**config.mk**
```make
export PLATFORM = ihp-sg13g2
export DESIGN_NAME = spi_slave_only_rx_single_cs
export DESIGN_NICKNAME = d
export VERILOG_FILES = /design/src/rtl/spi_slave_only_rx_single_cs.sv
export SDC_FILE = /design/constraint.sdc
export NUM_CORES = 1
export LEC_CHECK = 0
export ABC_AREA = 1
export BUFFER_PORTS_ARGS = -buffer_cell sg13g2_buf_4
export CORE_UTILIZATION = 54
export DETAILED_ROUTE_END_ITERATION = 16
export PLACE_DENSITY = 0.81
export SLEW_MARGIN = 20
export SYNTH_ARGS = -nofsm -noshare
export SYNTH_HDL_FRONTEND = slang
export SYNTH_SLANG_ARGS = --single-unit
```
**constraint.sdc**
```tcl
create_clock -name clk_i -period 2.1 [get_ports clk_i]
set_clock_uncertainty 0.05 [all_clocks]
set_input_delay 0.21 -clock clk_i [delete_from_list [all_inputs] [get_ports clk_i]]
set_output_delay 0.21 -clock clk_i [all_outputs]
set_load 0.03 [all_outputs]
```
**src/rtl/spi_slave_only_rx_single_cs.sv**
```systemverilog
// Receive-only mode-0 SPI slave, oversampled in the clk_i domain; MSB-first frames to a parallel word + strobe.
// Optional SPI_RX_FRAME_ERROR_EN adds frame_error_o / error_count_o for aborted partial frames.
module spi_slave_only_rx_single_cs #(
  parameter int DATA_WIDTH  = 8,
  parameter int SYNC_STAGES = 2
) (
  input  logic                  clk_i,
  input  logic                  rst_i,
  input  logic                  spi_clk_i,
  input  logic                  spi_mosi_i,
  input  logic                  spi_cs_i,
  output logic [DATA_WIDTH-1:0] data_o,
  output logic                  data_valid_strobe_o,
  output logic                  busy_o
`ifdef SPI_RX_FRAME_ERROR_EN
  ,
  output logic                  frame_error_o,
  output logic [7:0]            error_count_o
`endif
);

  localparam int CNT_W = $clog2(DATA_WIDTH + 1);
  localparam logic [CNT_W-1:0] CNT_LAST = CNT_W'(DATA_WIDTH - 1);

  typedef enum logic {
    IDLE  = 1'b0,
    SHIFT = 1'b1
  } state_t;

  logic [SYNC_STAGES-1:0] r_sclk_sync;
  logic [SYNC_STAGES-1:0] r_mosi_sync;
  logic [SYNC_STAGES-1:0] r_cs_sync;
  logic                   r_sclk_q;

  logic                   w_sclk_s;
  logic                   w_mosi_s;
  logic                   w_cs_s;
  logic                   w_rise;

  state_t                 r_state;
  state_t                 w_state_nxt;
  logic [CNT_W-1:0]       r_cnt;
  logic [DATA_WIDTH-1:0]  r_shift;
  logic [DATA_WIDTH-1:0]  r_data;
  logic                   r_strobe;

  logic                   w_shift_en;
  logic                   w_done;
  logic                   w_cnt_clr;
  logic                   w_abort;
  logic [DATA_WIDTH-1:0]  w_shift_nxt;

  // All three pins share one stage count so data stays aligned with its clock edge.
  always_ff @(posedge clk_i) begin
    if (rst_i) begin
      r_sclk_sync <= '0;
      r_mosi_sync <= '0;
      r_cs_sync   <= '1;
      r_sclk_q    <= 1'b0;
    end else begin
      r_sclk_sync <= {r_sclk_sync[SYNC_STAGES-2:0], spi_clk_i};
      r_mosi_sync <= {r_mosi_sync[SYNC_STAGES-2:0], spi_mosi_i};
      r_cs_sync   <= {r_cs_sync[SYNC_STAGES-2:0], spi_cs_i};
      r_sclk_q    <= w_sclk_s;
    end
  end

  assign w_sclk_s    = r_sclk_sync[SYNC_STAGES-1];
  assign w_mosi_s    = r_mosi_sync[SYNC_STAGES-1];
  assign w_cs_s      = r_cs_sync[SYNC_STAGES-1];
  assign w_rise      = w_sclk_s & ~r_sclk_q;
  assign w_shift_nxt = {r_shift[DATA_WIDTH-2:0], w_mosi_s};

  always_ff @(posedge clk_i) begin
    if (rst_i) begin
      r_state <= IDLE;
    end else begin
      r_state <= w_state_nxt;
    end
  end

  // CS deassert wins over a coincident rise, so that rise never reaches the shifter.
  always_comb begin
    w_state_nxt = r_state;
    w_shift_en  = 1'b0;
    w_done      = 1'b0;
    w_cnt_clr   = 1'b0;
    w_abort     = 1'b0;
    case (r_state)
      IDLE: begin
        w_cnt_clr = 1'b1;
        if (!w_cs_s) begin
          w_state_nxt = SHIFT;
        end
      end
      SHIFT: begin
        if (w_cs_s) begin
          w_state_nxt = IDLE;
          w_cnt_clr   = 1'b1;
          w_abort     = (r_cnt != '0);
        end else if (w_rise) begin
          w_shift_en = 1'b1;
          w_done     = (r_cnt == CNT_LAST);
        end
      end
      default: begin
        w_state_nxt = IDLE;
        w_cnt_clr   = 1'b1;
      end
    endcase
  end

  always_ff @(posedge clk_i) begin
    if (rst_i) begin
      r_cnt    <= '0;
      r_shift  <= '0;
      r_data   <= '0;
      r_strobe <= 1'b0;
    end else begin
      r_strobe <= 1'b0;
      if (w_cnt_clr) begin
        r_cnt <= '0;
      end else if (w_shift_en) begin
        r_cnt <= w_done ? '0 : r_cnt + 1'b1;
      end
      if (w_shift_en) begin
        r_shift <= w_shift_nxt;
      end
      if (w_done) begin
        r_data   <= w_shift_nxt;
        r_strobe <= 1'b1;
      end
    end
  end

  assign data_o              = r_data;
  assign data_valid_strobe_o = r_strobe;
  assign busy_o              = (r_state == SHIFT) && (r_cnt != '0);

`ifdef SPI_RX_FRAME_ERROR_EN
  logic       r_frame_error;
  logic [7:0] r_error_count;

  always_ff @(posedge clk_i) begin
    if (rst_i) begin
      r_frame_error <= 1'b0;
      r_error_count <= '0;
    end else begin
      r_frame_error <= w_abort;
      if (w_abort && (r_error_count != 8'hFF)) begin
        r_error_count <= r_error_count + 8'd1;
      end
    end
  end

  assign frame_error_o = r_frame_error;
  assign error_count_o = r_error_count;
`else
  logic w_abort_unused;
  assign w_abort_unused = w_abort;
`endif

endmodule

```
After elaboration in Yosys (flattened, before gate mapping)
Index checks and enable logic that the tools add are counted.

word-level totals
  register bits after elaboration = 28
  output and inout port bits = 10
  bits of input ports = 5
  word-level logic and storage cells = 28

cells by class
  equal/unequal tests = 1
  multiplexer cells = 11
  reductions and logical operators = 3
  bitwise operators = 3
  add/subtract/negate cells = 1

operators by type and width
  cell                                                  number
  2-to-1 mux 1 bit                                      9
  adder 4 x 1 -> 4 bit (second input constant)          1
  equality test 4 x 3 -> 1 bit (second input constant)  1
  2-to-1 mux 4 bit                                      1
  nonzero test 4 bit                                    1
  inverter 1 bit                                        2
  case mux 1 bit (2 select lines)                       1
  OR reduction 2 bit                                    1
  AND 1 bit                                             1
  logical AND 1 bit                                     1

Logic depth before layout (Yosys ltp)
Gate-level depths: netlist of the first run.

  depth after elaboration = 6
  mapped depth = 6
  depth with buffers taken out = 6

Least setup slack after synthesis of the first run
Ideal clock, no wire load.

  kind = reg-to-reg
  start = register r_cs_sync[1]
  end = register r_data[4], in the netlist data_o[4]
  arrival time = 0.705 ns
  slack = 1.219 ns
  data required time = 1.924 ns
  stages on the path, launching flop included = 7
  clock period less this slack = 0.881 ns
  cell sequence = dfrbpq_1 inv_4 nand2_2 nor2_2 buf_8 nand3_1 a21oi_1

between the ends
  cells in the longest elaborated chain, start to end = 2

RTL lines
  what                    line  RTL
  from (decl)             32    logic [SYNC_STAGES-1:0] r_cs_sync;
  from (signal assigned)  63    r_cs_sync <= {r_cs_sync[SYNC_STAGES-2:0], spi_cs_i};
  2-to-1 mux 1 bit        97    if (w_cs_s) begin
  2-to-1 mux 1 bit        89    case (r_state)
  to (signal assigned)    130   r_data <= w_shift_nxt;
  to (decl)               44    logic [DATA_WIDTH-1:0] r_data;

Every way passes these cells.
A chain may end at the register's enable or synchronous reset.

Final worst setup path of the first run
  start = register r_cs_sync[1]
  end = register r_data[7], in the netlist data_o[7]

The elaborated chain is that of the path after synthesis.

==> results of run 1 <==
-- worst max path at each step --
stage / start / end / slack, ns / depth (start not counted)
2_1_floorplan: r_cs_sync[1] / data_o[4] / 1.22 / 6
3_3_place_gp: r_cs_sync[1] / data_o[7] / 0.89 / 8
3_5_place_dp: r_cs_sync[1] / data_o[7] / 0.83 / 8
4_1_cts: r_cs_sync[1] / data_o[7] / 0.80 / 8
5_1_grt: r_cs_sync[1] / data_o[7] / 0.65 / 8
6_report: r_cs_sync[1] / data_o[7] / 0.79 / 8
-- flip-flops by register name (all words and copies together) (netlist names) --
signal / cells
data_o: 8
r_mosi_sync: 2
r_sclk_q: 1
r_state: 1
r_sclk_sync: 2
r_shift: 7
data_valid_strobe_o: 1
r_cs_sync: 2
r_cnt: 4
-- power groups by stage --
stage / clock (mW) / sequential (mW) / combinational (mW)
global route: 0.177 / 0.715 / 0.0233
CTS: 0.156 / 0.717 / 0.0193
detailed placement: 0 / 0.733 / 0.0193
global placement: 0 / 0.733 / 0.0185
finish: 0.148 / 0.718 / 0.0201
floorplan: 0 / 0.733 / 0.0127
-- cells in the mapped netlist --
master	instances	share of area [%]
and2_1	1	0.43
nor4_1	1	0.51
nand2b_1	2	0.85
a21oi_1	16	6.8
dfrbpq_1	28	64
nor2_1	9	3.1
inv_2	1	0.34
nand2_1	9	3.1
nand2_2	4	2.0
inv_4	1	0.51
xnor2_1	1	0.68
nor2_2	1	0.51
buf_1	2	0.68
tiehi	1	0.34
buf_8	2	2.2
nand2b_2	1	0.68
nor3_1	1	0.43
nor2b_1	5	2.1
o21ai_1	8	3.4
nand3_1	8	3.4
inv_1	11	2.8
nor3_2	1	0.77
-- logic make-up (layout without fill, tap and decap cells) --
group                     count (synthesis)  after routing  share of synthesized area (%)
AOI/OAI and AO/OA                        24             24                          10.21
xor gates and xnor gates                  1              1                         0.6809
buffers and inverters                    17             39                          6.553
DFF                                      28             28                          64.34
other                                     1             28                         0.3404
and+or+nand+nor                          43             43                          17.87
-- worst max-delay path: stages, from the launching register on --
cell,delay (ns)
dfrbpq_1,0.21
inv_4,0.03
nand2_2,0.05
nor2_2,0.16
buf_2,0.16
buf_1,0.14
buf_1,0.19
nand3_1,0.11
a21oi_1,0.09
-- cell usage in the layout (no fill, tap or decap), types with 6 or more instances in the layout --
master	synthesis	layout
a21oi_1	16	16
nand2_1	9	9
buf_1	2	6
nand3_1	8	8
buf_2	0	6
inv_1	11	11
buf_4	0	14
nor2_1	9	9
tiehi	1	28
o21ai_1	8	8
dfrbpq_1	28	28
-- metal layers --
| metal | GRT usage (%) | vias up |
|---|---|---|
| Metal3 | 7.151 | 32 |
| Metal1 | - | 462 |
| Metal4 | 0 | 0 |
| Metal5 | 0 | - |
| Metal2 | 14.51 | 353 |
-- final cells by class --
cell class / count / share of cell area, %
inverters: 13 / 3.039
multi-input cells: 68 / 23.89
flip-flops and latches: 28 / 53.43
clock buffers: 5 / 1.767
tie cells: 28 / 7.915
repair buffers: 21 / 9.965
==> results.sh, run 1 <==
export IMPL_antenna_found_initial=0
export IMPL_drt_iter0_markers=83
export IMPL_drv_slew=0
export IMPL_h_tree_depth=2
export IMPL_critPathMaxFanout=8
export IMPL_num_io_pins=15
export IMPL_worst_slack_ns=0.7911
export IMPL_wl_metal3_um=1257
export IMPL_power_mw=0.8860
export IMPL_vias=847
export IMPL_setup_viol=0
export IMPL_rows=16
export IMPL_core_area_um2=3774
export IMPL_status="complete, no violations"
export IMPL_grt_max_degree=9
export IMPL_hold_class="in2reg"
export IMPL_fmaxAchievable_mhz=764.0
export IMPL_reg2reg_from="r_cs_sync[1]"
export IMPL_swShare_pct=12.88
export IMPL_drive_above_1_share_pct=17.79
export IMPL_dpl_cell_area_um2=2522
export IMPL_cp_start_kind="register"
export IMPL_finalNonFillerCells=163
export IMPL_grt_pass1_vias=838
export IMPL_place_ws_ns=0.8309
export IMPL_finalNetCount=170
export IMPL_clkPwrFrac_pct=16.7
export IMPL_fillers=194
export IMPL_postCtsHoldBufs=0
export IMPL_end_kind="register"
export IMPL_top_layer="Metal4"
export IMPL_fin_util_pct=68.03
export IMPL_cts_resized=0
export IMPL_cts_inserted_buffers=5
export IMPL_switchingPower_mw=0.1141
export IMPL_routed_wl_um=3043
export IMPL_start_util_pct=56.49
export IMPL_maxCapViolCount=0
export IMPL_overflow=0
export IMPL_cp_required_ns=2.13
export IMPL_grt_pass1_wl_um=5148
export IMPL_ys_types=22
export IMPL_layout_min_cycle_time_ns=1.309
export IMPL_hold_depth=2
export IMPL_firstDrtPassIters=4
export IMPL_slew_headroom_pct=93.26
export IMPL_worstHoldStart="rst_i"
export IMPL_synthCells=114
export IMPL_worstPathArrival_ns=1.34
export IMPL_syn_area_um2=2132
export IMPL_hpwl_um=2434
export IMPL_multi_input_area_um2=613.3
export IMPL_tapCellCount=0
export IMPL_regToRegEndpoint="data_o[7]"
export IMPL_ys_ff_latch=28
export IMPL_cts_setup_buffers=0
export IMPL_cellPowerDensity_nw_per_um2=345.1
export IMPL_min_to="r_sclk_q"
export IMPL_yosysSeqAreaShare_pct=64.34
export IMPL_ant_nets=0
export IMPL_hold_viol=0
export IMPL_intPower_mw=0.7718
export IMPL_cts_sinks=28
export IMPL_chipHeight_um=97.84
export IMPL_ctsRootBufferMaster="buf_2"
export IMPL_fin_tns_setup_ns=0
export IMPL_area_growth_pct=20.43
export IMPL_viasPerCell=5.196
export IMPL_whs_ns=0.07508
export IMPL_drt_wirelength_per_cell_um=18.67
export IMPL_post_route_drc_count=0
export IMPL_max_slew_worst_pin_slew_ns=0.1689
export IMPL_pwr_share_seq_pct=81.0
export IMPL_wl_metal2_um=1641
export IMPL_dp_cells=158
export IMPL_clock_latency_ns=0.20
export IMPL_clk_pin_slew_ns=0.07
export IMPL_peakVddDrop_mv=2.051
export IMPL_routabilityCongestion=0.4707
export IMPL_p_comb_share_pct=2.3
export IMPL_num_antenna_cells=0
export IMPL_final_period_utilization_pct=62.33
export IMPL_seq_area_um2=1372
export IMPL_power_leakage_nw=85.80
export IMPL_stdcell_area_um2=2567
export IMPL_path_class="reg2reg"
export IMPL_rsz0062_at_grt="no"
export IMPL_dieArea_um2=9572
export IMPL_avgSynthCellArea_um2=18.70
export IMPL_drv_fanout=0
export IMPL_wl_metal4_um=144
export IMPL_io_buffers=14
export IMPL_die_w_um=97.84
export IMPL_reg2reg_slack_ns=0.79
export IMPL_ys_warn_count=1
export IMPL_cts_tree="done"
export IMPL_clockBufferDepth=2
export IMPL_reg2regPathDepth=8
export IMPL_grt_usage_pct=5.169
No activity file was read; power rests on OpenSTA's default activity.
==> run 2: changes to the inputs <==
--- a/config.mk
+++ b/config.mk
@@ -5,11 +5,11 @@
 export SDC_FILE = /design/constraint.sdc
 export NUM_CORES = 1
 export LEC_CHECK = 0
-export ABC_AREA = 1
+export ABC_AREA = 0
 export BUFFER_PORTS_ARGS = -buffer_cell sg13g2_buf_4
 export CORE_UTILIZATION = 54
 export DETAILED_ROUTE_END_ITERATION = 16
-export PLACE_DENSITY = 0.81
+export PLACE_DENSITY = 0.8
 export SLEW_MARGIN = 20
 export SYNTH_ARGS = -nofsm -noshare
 export SYNTH_HDL_FRONTEND = slang
==> constraint.sdc (replaced) <==
create_clock -name clk_i -period 1.3 [get_ports clk_i]
set_clock_uncertainty 0.05 [all_clocks]
set_input_delay 0.13 -clock clk_i [delete_from_list [all_inputs] [get_ports clk_i]]
set_output_delay 0.13 -clock clk_i [all_outputs]
set_load 0.03 [all_outputs]
==> run 2 against run 1 <==
  * Clock power is 59% higher
  * Area after synthesis up 6.5%
  * Combinational power rose by 120%
  * Routed wire length rose by 1.7%
  * Fmax grew 14%
  * Die area is 4.1% higher
  * Total power increased by 62%
  * Sequential power up 62%
  * Critical path depth down 4
  * Via count grew 5.3%
  * Sequential share of layout area down 3.5 points
  * Largest power group unchanged
==> results.sh, run 2 <==
export IMPL_num_antenna_cells=0
export IMPL_cts_inserted_buffers=5
export IMPL_synth_commonest_cells="dfrbpq_1, nor2b_1, mux2_1"
export IMPL_drv_fanout=0
export IMPL_regToRegEndpoint="data_o[2]"
export IMPL_h_tree_depth=2
export IMPL_drv_slew=0
export IMPL_switchingPower_mw=0.1862
export IMPL_chipHeight_um=99.84
export IMPL_clkPwrFrac_pct=16.4
export IMPL_clk_pin_slew_ns=0.07
export IMPL_reg2regPathDepth=4
export IMPL_routed_wl_um=3096
export IMPL_ys_warn_count=1
export IMPL_firstDrtPassIters=4
export IMPL_worstPathArrival_ns=1.19
export IMPL_pwr_share_seq_pct=80.6
export IMPL_start_util_pct=58.35
export IMPL_hold_depth=2
export IMPL_final_cell_mix="dfrbpq_1, tiehi, nor2b_1, buf_4, mux2_1"
export IMPL_drt_wirelength_per_cell_um=18.88
export IMPL_cts_sinks=28
export IMPL_routabilityCongestion=0.4599
export IMPL_drive_above_1_share_pct=12.20
export IMPL_maxCapViolCount=0
export IMPL_avgSynthCellArea_um2=19.74
export IMPL_critPathSlowestCell="dfrbpq_1"
export IMPL_fmaxAchievable_mhz=867.6
export IMPL_yosysSeqAreaShare_pct=60.43
export IMPL_clock_latency_ns=0.20
export IMPL_slew_headroom_pct=91.76
export IMPL_worstHoldStart="spi_cs_i"
export IMPL_drt_iter0_markers=54
export IMPL_area_growth_pct=21.02
export IMPL_syn_area_um2=2270
export IMPL_cp_required_ns=1.34
export IMPL_hold_viol=0
export IMPL_die_w_um=99.84
export IMPL_seq_area_um2=1372
export IMPL_grt_pass1_wl_um=5162
export IMPL_path_cells="nand2b_1 > nor4_2 > buf_1 > mux2_1"
export IMPL_ys_top_cells_by_area="dfrbpq_1, nor2b_1, mux2_1, nand3_1, a21oi_1"
export IMPL_num_io_pins=15
export IMPL_power_leakage_nw=85.16
export IMPL_grt_pass1_vias=894
export IMPL_reg2reg_from="r_state"
export IMPL_synth_top_area_share_pct=60.43
export IMPL_crit_path_start="r_state"
export IMPL_viasPerCell=5.439
export IMPL_layout_min_cycle_time_ns=1.153
export IMPL_ant_nets=0
export IMPL_clockBufferDepth=2
export IMPL_reg2reg_slack_ns=0.15
export IMPL_ys_types=21
export IMPL_grt_max_degree=9
export IMPL_io_buffers=14
export IMPL_cp_start_kind="register"
export IMPL_setup_viol=0
export IMPL_p_comb_share_pct=3.0
export IMPL_largest_register_ffs=8
export IMPL_swShare_pct=12.94
export IMPL_fin_tns_setup_ns=0
export IMPL_rsz0062_at_grt="no"
export IMPL_grt_usage_pct=4.923
export IMPL_min_to="r_cs_sync[0]"
export IMPL_whs_ns=0.05337
export IMPL_peakVddDrop_mv=3.954
export IMPL_vias=892
export IMPL_slowest_delay_ns=0.25
export IMPL_critPathMaxFanout=8
export IMPL_multi_input_area_um2=825.5
export IMPL_post_route_drc_count=0
export IMPL_dieArea_um2=9967
export IMPL_cellPowerDensity_nw_per_um2=523.6
export IMPL_ys_ff_latch=28
export IMPL_fillers=180
export IMPL_ctsRootBufferMaster="buf_2"
export IMPL_synthFlopType="dfrbpq_1"
export IMPL_synth_most_common_cell="dfrbpq_1"
export IMPL_antenna_found_initial=0
export IMPL_intPower_mw=1.252
export IMPL_cts_tree="done"
export IMPL_cts_setup_buffers=0
export IMPL_final_period_utilization_pct=88.66
export IMPL_synthCells=115
export IMPL_overflow=0
export IMPL_yosysTopAreaCell="dfrbpq_1"
export IMPL_rows=16
export IMPL_max_slew_worst_pin_slew_ns=0.2065
export IMPL_hpwl_um=2419
export IMPL_status="complete, no violations"
export IMPL_end_kind="register"
export IMPL_path_class="reg2reg"
export IMPL_core_area_um2=3890
export IMPL_hold_class="in2reg"
export IMPL_finalNetCount=171
export IMPL_tapCellCount=0
[run 2: worst max-delay path: cells and delay by family (launching register included)]
kind          cells  cell delay, ns
simple gates      2            0.32
flops             1            0.25
buf+inv           1            0.22
mux               1            0.21
[run 2: how the worst max path moves through the flow]
stage / endpoint / cells after the start
detailed placement: data_o[2] / 4
floorplan: data_o[0] / 4
global placement: data_o[5] / 4
CTS: data_o[2] / 4
global route: data_o[2] / 4
finish: data_o[2] / 4
[run 2: kinds of logic (layout without fill, tap and decap cells)]
family	after synthesis	after routing	synth area share [%]
muxes	10	10	7.994
DFF	28	28	60.43
and+or+nand+nor	52	52	21.98
other	1	28	0.3197
AOI/OAI and AO/OA	16	16	6.395
buffers and inverters	8	30	2.878
[run 2: power groups by stage]
stage | Clock [mW] | Sequential (mW) | Combinational (mW)
after global routing | 0.280 | 1.16 | 0.0492
final | 0.235 | 1.16 | 0.0434
after floorplan | 0 | 1.18 | 0.0280
after global placement | 0 | 1.18 | 0.0375
after CTS | 0.245 | 1.16 | 0.0387
after detailed placement | 0 | 1.18 | 0.0385
[run 2: final cells by class]
| cell class | count | area share, % |
|---|---|---|
| flip-flops and latches | 28 | 49.93 |
| multi-input cells | 78 | 30.05 |
| repair buffers | 25 | 10.96 |
| tie cells | 28 | 7.398 |
| clock buffers | 5 | 1.651 |
[run 2: through the flow]
step                      total power [mW]  setup WS (ns)  utilization [%]  cells  area (µm²)
after global routing                 1.484        0.07346            70.62    164        2747
after floorplan                      1.211         0.2170                -    142        2466
after global placement               1.221         0.2245            68.61    157        2669
final                                1.438         0.1475            70.62    164        2747
after CTS                            1.442         0.1415            69.78    162        2714
after detailed placement             1.222         0.1665            68.61    157        2669
[run 2: metal layers]
| layer | up-vias | GRT usage, % | part of all wire, % | routed length (µm) |
|---|---|---|---|---|
| Metal4 | 0 | 0.2504 | 5.9 | 182 |
| Metal2 | 383 | 13.17 | 52 | 1605 |
| Metal5 | - | 0 | 0 | 0 |
| Metal3 | 25 | 7.078 | 42 | 1308 |
| Metal1 | 484 | - | - | - |
[run 2: repair_timing]
action                                  CTS  global route
hold buffers                              0             2
resized for setup                         0             0
endpoints found under the setup margin    0             0
endpoints found under the hold margin     0             2
==> run 3: changes to the inputs <==
--- a/config.mk
+++ b/config.mk
@@ -6,10 +6,10 @@
 export NUM_CORES = 1
 export LEC_CHECK = 0
 export ABC_AREA = 0
-export BUFFER_PORTS_ARGS = -buffer_cell sg13g2_buf_4
-export CORE_UTILIZATION = 54
+export BUFFER_PORTS_ARGS = -buffer_cell sg13g2_buf_2
+export CORE_UTILIZATION = 39
 export DETAILED_ROUTE_END_ITERATION = 16
-export PLACE_DENSITY = 0.8
+export PLACE_DENSITY = 0.62
 export SLEW_MARGIN = 20
 export SYNTH_ARGS = -nofsm -noshare
 export SYNTH_HDL_FRONTEND = slang
==> run 3 against run 2 <==
  * Sequential share of layout area is 1.3 points higher
  * Core utilization is 21 points lower
  * Largest power group unchanged
  * Worst setup slack better by 0.012 ns
  * Fmax is 1.1% higher
  * Largest cell class unchanged
  * Global-route usage is 0.96 points lower
  * Final cell count stayed put
  * Highest routed layer unchanged
==> results.sh, run 3 (synthesis results as in run 2) <==
export IMPL_status="complete, no violations"
export IMPL_cts_sinks=28
export IMPL_final_period_utilization_pct=87.73
export IMPL_drive_above_1_share_pct=12.20
export IMPL_num_antenna_cells=0
export IMPL_dp_cells=159
export IMPL_postCtsHoldBufs=0
export IMPL_tapCellCount=0
export IMPL_pwr_share_seq_pct=77.1
export IMPL_cp_required_ns=1.33
export IMPL_num_io_pins=15
export IMPL_finalNonFillerCells=164
export IMPL_post_route_drc_count=0
export IMPL_cts_setup_buffers=0
export IMPL_clock_latency_ns=0.19
export IMPL_p_comb_share_pct=2.5
export IMPL_clockBufferDepth=2
export IMPL_rows=19
export IMPL_h_tree_depth=2
export IMPL_stdcell_area_um2=2680
export IMPL_max_slew_worst_pin_slew_ns=0.2173
export IMPL_drt_iter0_markers=28
export IMPL_hold_class="in2reg"
export IMPL_fmaxAchievable_mhz=876.8
export IMPL_ant_nets=0
export IMPL_drv_fanout=0
export IMPL_largest_register_ffs=8
export IMPL_reg2reg_slack_ns=0.16
export IMPL_antenna_found_initial=0
export IMPL_final_cell_mix="dfrbpq_1, tiehi, nor2b_1, buf_2, buf_1"
export IMPL_setup_viol=0
export IMPL_vias=860
export IMPL_viasPerCell=5.244
export IMPL_chipHeight_um=111.3
export IMPL_hold_viol=0
export IMPL_crit_family="simple AND/OR/NAND/NOR gates"
export IMPL_cellPowerDensity_nw_per_um2=565.5
export IMPL_wl_metal2_um=1675
export IMPL_grt_usage_pct=3.964
export IMPL_grt_max_degree=9
export IMPL_finalNetCount=171
export IMPL_area_growth_pct=18.07
export IMPL_dpl_cell_area_um2=2607
export IMPL_critPathMaxFanout=8
export IMPL_fin_util_pct=49.20
export IMPL_grt_pass1_wl_um=5263
export IMPL_dieArea_um2=12390
export IMPL_slew_headroom_pct=91.34
export IMPL_peakVddDrop_mv=2.448
export IMPL_rsz0062_at_grt="no"
export IMPL_io_buffers=14
export IMPL_drt_wirelength_per_cell_um=18.96
export IMPL_start_util_pct=41.67
export IMPL_end_kind="register"
export IMPL_path_class="reg2reg"
export IMPL_routed_wl_um=3110
export IMPL_crit_buf_inv=1
export IMPL_slowest_delay_ns=0.24
export IMPL_core_area_um2=5447
export IMPL_cts_resized=0
export IMPL_swShare_pct=12.87
export IMPL_drv_slew=0
export IMPL_clkPwrFrac_pct=20.4
export IMPL_firstDrtPassIters=4
export IMPL_power_leakage_nw=179.1
export IMPL_switchingPower_mw=0.1950
export IMPL_ctsRootBufferMaster="buf_4"
export IMPL_die_w_um=111.3
export IMPL_path_cells="nand2b_1 > nor4_2 > buf_1 > mux2_1"
export IMPL_worstPathArrival_ns=1.17
export IMPL_overflow=0
export IMPL_routabilityCongestion=0.4545
export IMPL_wl_metal3_um=1391
export IMPL_maxCapViolCount=0
export IMPL_critPathSlowestCell="dfrbpq_1"
export IMPL_cts_inserted_buffers=5
export IMPL_wl_metal4_um=43
export IMPL_hpwl_um=2400
export IMPL_whs_ns=0.03282
export IMPL_layout_min_cycle_time_ns=1.140
export IMPL_intPower_mw=1.320
export IMPL_top_layer="Metal4"
export IMPL_fin_tns_setup_ns=0
export IMPL_clk_pin_slew_ns=0.05
export IMPL_cts_tree="done"
export IMPL_cp_start_kind="register"
export IMPL_grt_pass1_vias=921
==> run 3: layout make-up <==
cell class	count	area [µm²]
tie	28	203.2
clock buffer	5	72.58
timing repair buffer	25	206.8
multi-input combinational	78	825.5
sequential	28	1372
fill	340	2767
==> run 3: power groups by stage <==
stage          registers, mW  clock network, mW  logic, mW
6_report                1.17              0.310     0.0378
5_1_grt                 1.17              0.362     0.0435
4_1_cts                 1.17              0.329     0.0371
3_5_place_dp            1.18                  0     0.0370
3_3_place_gp            1.18                  0     0.0362
2_1_floorplan           1.18                  0     0.0280
==> run 3: final timing paths <==
kind | start | depth (start not counted) | to
worst max-delay path | r_state | 4 | data_o[7]
worst min-delay path | spi_clk_i | 2 | r_sclk_sync[0]
worst max register to register | r_state | 4 | data_o[7]
worst min register to register | r_mosi_sync[0] | 1 | r_mosi_sync[1]
==> run 3: metal layers <==
layer | GRT usage, % | vias to the layer above
Metal3 | 6.517 | 6
Metal2 | 9.724 | 365
Metal5 | 0 | -
Metal1 | - | 489
Metal4 | 0 | 0
==> run 3: per-stage QoR <==
stage / setup WS, ns / total power, mW
after global placement: 0.2090 / 1.220
after detailed placement: 0.1674 / 1.221
after floorplan: 0.2170 / 1.211
after global routing: 0.06433 / 1.571
final: 0.1595 / 1.515
after CTS: 0.1575 / 1.533
==> run 3: worst register-to-register path, delay by kind of cell, from the launching register on <==
family	cells	stage delay, ns
and+or+nand+nor	2	0.32
buffers and inverters	1	0.22
DFF	1	0.24
muxes	1	0.21
